--- src/rtl/apb4_ram_if.sv ---
// APB4 bus bundle between a requester and the apb4_ram slave.
// Parameters must match the attached apb4_ram instance.
interface apb4_ram_if #(
   parameter int DATA_W = 32,
   parameter int ADDR_W = 32
);
   logic                  psel;
   logic                  penable;
   logic                  pwrite;
   logic [ADDR_W-1:0]     paddr;
   logic [DATA_W-1:0]     pwdata;
   logic [DATA_W/8-1:0]   pstrb;
   logic [DATA_W-1:0]     prdata;
   logic                  pready;
   logic                  pslverr;

   modport master (
      output psel, penable, pwrite, paddr, pwdata, pstrb,
      input  prdata, pready, pslverr
   );

   modport slave (
      input  psel, penable, pwrite, paddr, pwdata, pstrb,
      output prdata, pready, pslverr
   );
endinterface

--- src/rtl/apb4_ram.sv ---
// APB4 slave RAM with byte strobes, programmable wait states,
// address/alignment error responses and a saturating error counter.
module apb4_ram #(
   parameter int DATA_W      = 32,
   parameter int DEPTH       = 64,
   parameter int ADDR_W      = 32,
   parameter int WAIT_STATES = 0
) (
   input  logic       pclk,
   input  logic       preset,
   apb4_ram_if.slave  bus,
   output logic [7:0] err_count
);
   localparam int NB  = DATA_W / 8;
   localparam int LSB = $clog2(NB);
   localparam int IW  = $clog2(DEPTH);
   localparam logic [ADDR_W:0]   LIMIT = (ADDR_W+1)'(DEPTH * NB);
   localparam logic [ADDR_W-1:0] AMASK = ADDR_W'(NB - 1);

   typedef enum logic {IDLE, ACCESS} state_t;

   state_t              state;
   logic [3:0]          cnt;
   logic [IW-1:0]       idx;
   logic                wr_l;
   logic                err_l;
   logic [DATA_W-1:0]   wdata_l;
   logic [NB-1:0]       strb_l;
   logic [DATA_W-1:0]   rdata;
   logic [DATA_W-1:0]   mem [DEPTH];

   logic                setup;
   logic                dec_err;
   logic [IW-1:0]       dec_idx;

   // Decode is taken from the live bus only at the setup edge, then held.
   assign dec_err = ({1'b0, bus.paddr} >= LIMIT) ||
                    ((bus.paddr & AMASK) != '0);
   assign dec_idx = bus.paddr[LSB +: IW];
   assign setup   = (state == IDLE) && bus.psel && !bus.penable;

   assign bus.pready  = (state == ACCESS) && bus.psel && (cnt == 4'd0);
   assign bus.pslverr = bus.pready && err_l;
   assign bus.prdata  = rdata;

   always_ff @(posedge pclk) begin
      if (preset) begin
         state     <= IDLE;
         cnt       <= '0;
         idx       <= '0;
         wr_l      <= 1'b0;
         err_l     <= 1'b0;
         wdata_l   <= '0;
         strb_l    <= '0;
         rdata     <= '0;
         err_count <= '0;
         for (int i = 0; i < DEPTH; i++)
            mem[i] <= '0;
      end else begin
         unique case (state)
            IDLE: begin
               if (setup) begin
                  state   <= ACCESS;
                  cnt     <= 4'(WAIT_STATES);
                  idx     <= dec_idx;
                  wr_l    <= bus.pwrite;
                  err_l   <= dec_err;
                  wdata_l <= bus.pwdata;
                  strb_l  <= bus.pstrb;
                  if (!bus.pwrite)
                     rdata <= dec_err ? '0 : mem[dec_idx];
               end
            end
            ACCESS: begin
               if (!bus.psel) begin
                  state <= IDLE;
               end else if (cnt != 4'd0) begin
                  cnt <= cnt - 4'd1;
               end else begin
                  state <= IDLE;
                  if (err_l) begin
                     if (err_count != 8'hFF)
                        err_count <= err_count + 8'd1;
                  end else if (wr_l) begin
                     for (int b = 0; b < NB; b++)
                        if (strb_l[b])
                           mem[idx][8*b +: 8] <= wdata_l[8*b +: 8];
                  end
               end
            end
         endcase
      end
   end
endmodule

--- src/flat_wrapper.sv ---
// flat-port wrapper written by rule: the top's interface ports become plain ports
module apb4_ram_flat 
#(
   parameter int DATA_W      = 32,
   parameter int DEPTH       = 64,
   parameter int ADDR_W      = 32,
   parameter int WAIT_STATES = 0
)
  (pclk, preset, err_count, bus_psel, bus_penable, bus_pwrite, bus_paddr, bus_pwdata, bus_pstrb, bus_prdata, bus_pready, bus_pslverr);
  apb4_ram_if #(.DATA_W(DATA_W), .ADDR_W(ADDR_W)) bus_i ();
  input  logic pclk;
  input  logic preset;
  output logic [7:0] err_count;
  input wire logic [$bits(bus_i.psel)-1:0] bus_psel;
  input wire logic [$bits(bus_i.penable)-1:0] bus_penable;
  input wire logic [$bits(bus_i.pwrite)-1:0] bus_pwrite;
  input wire logic [$bits(bus_i.paddr)-1:0] bus_paddr;
  input wire logic [$bits(bus_i.pwdata)-1:0] bus_pwdata;
  input wire logic [$bits(bus_i.pstrb)-1:0] bus_pstrb;
  output wire logic [$bits(bus_i.prdata)-1:0] bus_prdata;
  output wire logic [$bits(bus_i.pready)-1:0] bus_pready;
  output wire logic [$bits(bus_i.pslverr)-1:0] bus_pslverr;
  assign bus_i.psel = bus_psel;
  assign bus_i.penable = bus_penable;
  assign bus_i.pwrite = bus_pwrite;
  assign bus_i.paddr = bus_paddr;
  assign bus_i.pwdata = bus_pwdata;
  assign bus_i.pstrb = bus_pstrb;
  assign bus_prdata = bus_i.prdata;
  assign bus_pready = bus_i.pready;
  assign bus_pslverr = bus_i.pslverr;
  apb4_ram #(.DATA_W(DATA_W), .DEPTH(DEPTH), .ADDR_W(ADDR_W), .WAIT_STATES(WAIT_STATES)) u_core (.pclk(pclk), .preset(preset), .bus(bus_i), .err_count(err_count));
endmodule
--- config.mk ---
export PLATFORM = ihp-sg13g2
export DESIGN_NAME = apb4_ram_flat
export DESIGN_NICKNAME = d
export VERILOG_FILES = /design/src/rtl/apb4_ram_if.sv /design/src/rtl/apb4_ram.sv /design/src/flat_wrapper.sv
export SDC_FILE = /design/constraint.sdc
export NUM_CORES = 2
export LEC_CHECK = 0
export BUFFER_PORTS_ARGS = -buffer_cell sg13g2_buf_2
export CELL_PAD_IN_SITES_DETAIL_PLACEMENT = 0
export CELL_PAD_IN_SITES_GLOBAL_PLACEMENT = 1
export CORE_MARGIN = 20
export CORE_UTILIZATION = 54
export DETAILED_ROUTE_END_ITERATION = 8
export PLACE_DENSITY_LB_ADDON = 0.1
export SKIP_CTS_REPAIR_TIMING = 1
export SLEW_MARGIN = 5
export SYNTH_ARGS = -nofsm -noshare
export SYNTH_HDL_FRONTEND = slang
export SYNTH_SLANG_ARGS = --single-unit
--- constraint.sdc ---
create_clock -name pclk -period 2.5 [get_ports pclk]
set_input_delay 0.75 -clock pclk [delete_from_list [all_inputs] [get_ports pclk]]
set_output_delay 0.75 -clock pclk [all_outputs]
set_load 0.01 [all_outputs]
* After elaboration in Yosys (flattened, before gate mapping)
Memories as Yosys holds them, arrays and structs flattened.
Cells that the tools add are included.
** Operators by class
- $add $sub $neg :: 2
- Equality and inequality tests :: 4
- Reduce and logical (&&, ||, !) cells :: 15
- Multiplexer cells :: 46
- Magnitude comparators :: 1
- Bitwise logic cells :: 3
** Operators by type and width (count)
- 32-bit two-way mux :: 2
- 1-bit two-way mux :: 37
- 32-bit by 9-bit greater-or-equal comparator with 1-bit output (second input constant) :: 1
- 32-bit nonzero test :: 1
- 32-bit OR reduction :: 1
- 4-bit two-way mux :: 4
- 8-bit by 1-bit adder with 8-bit output (second input constant) :: 1
- 8-bit != test (second input constant) :: 1
- 4-bit one-hot mux with 2 select lines :: 1
- 6-bit two-way mux :: 1
- 3-bit AND reduction :: 2
- 1-bit logical AND :: 5
- 5-bit AND reduction :: 1
- 4-bit logical NOT :: 1
- 2-bit != test (second input constant) :: 2
- 4-bit nonzero test :: 1
- 4-bit by 1-bit subtractor with 4-bit output (second input constant) :: 1
- 1-bit NOT :: 3
- 2-bit by 1-bit != test with 1-bit output (second input constant) :: 1
- 1-bit one-hot mux with 2 select lines :: 1
- 2-bit AND reduction :: 1
- 1-bit logical NOT :: 1
- 1-bit logical OR :: 1
** Storage, ports and cells
- Logic and storage cells :: 81
- Memories kept :: 1
- Output and inout bits :: 42
- Bits in registers :: 89
- Bits of input ports :: 73
- RAM bits :: 2048
** Memories
- u_core.mem :: depth 64, width 32, rd ports 1, clocked after memory_dff 0, write ports 64, RTL line apb4_ram.sv:30 : logic [DATA_W-1:0] mem [DEPTH];

* Logic depth before layout (Yosys ltp)
- Word-level depth :: 10
- Depth in mapped cells :: 13
- Depth with buffers taken out :: 6

* Worst setup path before layout
OpenSTA, ideal clock, no wires.
- Kind :: input-to-reg
- Start point :: input port bus_paddr[4]
- End point :: register u_core.rdata[23] (netlist: u_core.bus.prdata[23])
- Data arrival time :: 1.892 ns
- Stages :: 8
- Buffers on the path :: 4
- Setup slack :: 0.484 ns
- Setup time :: 0.125 ns
- Data required time :: 2.375 ns
- Cells stage by stage :: buf_4 buf_4 buf_4 buf_4 mux4_1 mux4_1 a221oi_1 o21ai_1
** On the way
- Longest elaborated chain between the ends :: 3
- Elaborated cells between the ends (all ways) :: 4
- Those cells by class :: order compare: 1; mux: 1; reduce/logical: 1; memory: 1
** RTL lines
- from (decl) :: RTL line flat_wrapper.sv:17 : input wire logic [$bits(bus_i.paddr)-1:0] bus_paddr;
- 32-bit by 9-bit greater-or-equal comparator with 1-bit output :: RTL line apb4_ram.sv:37 : assign dec_err = ({1'b0, bus.paddr} >= LIMIT) ||
- 1-bit logical OR :: RTL line apb4_ram.sv:37
- 32-bit two-way mux (*) :: RTL line apb4_ram.sv:71 : rdata <= dec_err ? '0 : mem[dec_idx];
- to (signal assigned) :: RTL line apb4_ram.sv:71
- to (decl) :: RTL line apb4_ram.sv:29 : logic [DATA_W-1:0] rdata;
Every way passes the cells marked *; elsewhere a longest branch is shown, timed or not.
A chain may end at the register's enable or synchronous reset.

==> summary.txt <==
Run status
  – Status: complete, but fails checks
  – Failing checks: max-fanout violations

Clock network
  – Total CTS buffers: 349
  – Root Driver: buf_16
  – Clock sinks: 2137
  – TritonCTS clock tree: built
  – Worst-Skew Late Latency: 0.47 ns
  – Clock-pin slew on the worst setup and hold paths: approximately 0.03 ns
  – Clk buf depth: 4
  – Maximum level of the CTS H-tree: 6

Final layout
  – Fin cells: about 12000
  – Register Area: ~100000 um2
  – Final Util: 63.7%
  – Area growth, synth to finish: 16.8%
  – Share of cells above drive strength 1: between 10% and 20%
  – Multi-input logic area: 87700 um2
  – Fin area: 241000 um2
  – Final nets: about 12000
  – Filler Cell Count: 17300

Floorplan
  – Initial Utilization: 54.5%
  – Rows: 162
  – Core area: 378000 um2
  – Height of the chip: 657 um
  – Die area: ~430000 um2
  – # Taps: 0
  – Die W: 657 um
  – Ports: 115

Route
  – Drt wl/cell: 38.8 um
  – Routed WL: 457000 um
  – Vias: about 72000
  – DRT iter0 DRCs: 3561
  – Initial DRT Pass Iterations: 5
  – Vias per cell: 6.09
  – Drt drc: 0
  – ANT nets after route: 0

STA
  – Fmax: 431 MHz
  – RSZ-0062 raised after global routing: no
  – Slew Viols, Final: 0
  – Final Hold Viols: 0
  – Worst Skew: between 0.015 and 0.02 ns
  – Max-fanout violation count: 2
  – Final setup fails: 0
  – Fin crit period: 2.32 ns
  – Max-slew headroom: 74.7%
  – Worst setup margin: 0.180 ns
  – Slew @ Worst Pin: 0.635 ns
  – TNS Setup: 0 ns
  – Min Hold Slack: 0.288 ns
  – Final period util: 92.8%

Synthesis
  – Avg Inst Size Synth: 23.5 um2
  – Synthesized flop and latch total: 2137
  – Post-synthesis sequential area ratio: between 50% and 60%
  – Synth unique cells: 39
  – Post-Syn Instances: 8776
  – Yosys top cell area share: between 50% and 60%
  – Cell taking the most area after synthesis: dfrbpq_1
  – Post-Syn Area: about 200000 um2
  – Synth top area cells: dfrbpq_1 51%, mux2_1 19%, mux4_1 11%, nor2b_1 9.1%, buf_8 2.5%
  – Ys Warns: 1

Global routing
  – Largest net degree at the start of global routing: 17
  – Antenna violations before repair: 5
  – Vias in the first global route: 76900
  – First-pass GRT wire length: between 600000 and 700000 um
  – Total GRT Usage: 13.2%
  – Gr ovfl total: 0

Setup path
  – Top delay family on crit path: buffers and inverters
  – Crit end category: flip-flop
  – Worst R2R Start: u_core.idx[0]
  – Crit-path max cell delay: 0.37 ns
  – Worst path slowest cell: buf_1
  – CP startpoint: preset
  – Worst-path maximum fanout: 8
  – Arrival @ worst endpoint: 2.66 ns
  – Buf+Inv Stages, Crit Path: 9
  – CP Launch Type: input pin
  – Most frequent CP cell: buf_1
  – R2R setup slack: 0.41 ns
  – CP required: 2.84 ns
  – Setup CP Type: input pin to flip-flop
  – CP Cell Sequence: buf_2 > buf_8 > buf_8 > buf_1 > buf_2 > buf_1 > buf_1 > buf_1 > buf_1 > nor2b_1 > mux2_1

Min path
  – Worst Hold Launch: u_core.cnt[3]
  – Worst hold path class: flip-flop to flip-flop

Pwr
  – Overall power: 83.3 mW
  – Worst vdd ir: 11300 uV
  – Leakage: 10300 nW
  – Power Dens Cells: 346 nW/um2

Placed design
  – Port Buf Inserts: approximately 110
  – Gpl congestion: slightly above 0.5
  – Placed Cells incl. Taps: 11400
  – Post-place setup slack: -0.291 ns
  – Post-DP HPWL: 347000 um
  – Placed cell area: 223000 um2

Flow run
  – Max-Cap Viols: 0
-- power breakdown --
group          total [mW]  internal [mW]  switching (mW)
Clock                33.6           22.5            11.1
Combinational        3.25           1.42            1.83
Sequential           46.4           46.4          0.0656
-- cell usage in the layout, fill, tap and decap left out, types with 66 or more instances in the layout --
cell	instances
a21oi_1	66
dfrbpq_1	2137
nand2_2	200
buf_4	170
nand3_1	77
tiehi	2137
buf_2	342
nand2_1	168
buf_1	885
buf_8	118
nor2b_1	2068
mux4_1	595
buf_16	391
mux2_1	2120
-- routing by layer --
layer	vias to the layer above	track usage, %	wire (um)
Metal5	-	0.0556	810
Metal3	1005	23.0	217000
Metal2	34300	30.2	230000
Metal4	46	0.316	9740
Metal1	36500	-	-
-- worst paths after layout --
check / cells past startpoint / to
hold / removal: 2 / u_core.cnt[3]
hold reg to reg: 2 / u_core.cnt[3]
setup / recovery: 11 / u_core.mem[35][6]
setup reg to reg: 4 / u_core.mem[27][29]
-- area by class of cell --
class	count	area share [%]
inverter	8	0.0189
clock inverter	1	0.00226
antenna	10	0.0226
clock buffer	386	7.28
timing repair buffer	1520	6.24
multi-input combinational	5590	36.5
sequential	2137	43.5
tie	2137	6.45
-- cell families (layout without fill, tap and decap cells) --
logic type,count (synthesis),in the layout,share of synthesized area (%)
simple gates,2710,2710,12.1
compound gates,158,158,0.776
flops,2137,2137,50.9
xor+xnor,7,7,0.0494
buf+inv,1048,1915,6.54
other cells,1,2147,0.00353
mux,2715,2715,29.7
-- cell usage after synthesis --
cell      count
a21o_1        5
a21oi_1      66
a221oi_1     11
a22oi_1      49
and2_1       19
and2_2        4
and3_1        6
and3_2        2
and4_1        4
buf_1       550
buf_16       29
buf_2       104
buf_4       138
buf_8       219
dfrbpq_1   2137
inv_1         7
inv_2         1
mux2_1     2120
mux4_1      595
nand2_1     168
nand2_2     200
nand2b_1     25
nand3_1      77
nand3b_1      8
nand4_1      11
nor2_1       32
nor2_2       55
nor2b_1    2068
nor3_1       13
nor3_2        1
nor4_1        8
nor4_2        2
o21ai_1      27
or2_1         2
or3_1         3
or4_1         2
tiehi         1
xnor2_1       2
xor2_1        5
-- sequential cells by signal (all words and copies together) (netlist names) --
name               cells
u_core.mem          2048
u_core.cnt             4
u_core.wr_l            1
u_core.err_count       8
u_core.state           1
u_core.wdata_l        32
u_core.bus.prdata     32
u_core.idx             6
u_core.err_l           1
u_core.strb_l          4
-- worst reg2reg max path, stage by stage (launching register included) --
cell and delay [ns]:
dfrbpq_1 0.23, nand3b_1 0.47, nor2_2 0.62, nand2_2 0.45
mux2_1 0.21
Power figures use the tool's default switching activity.
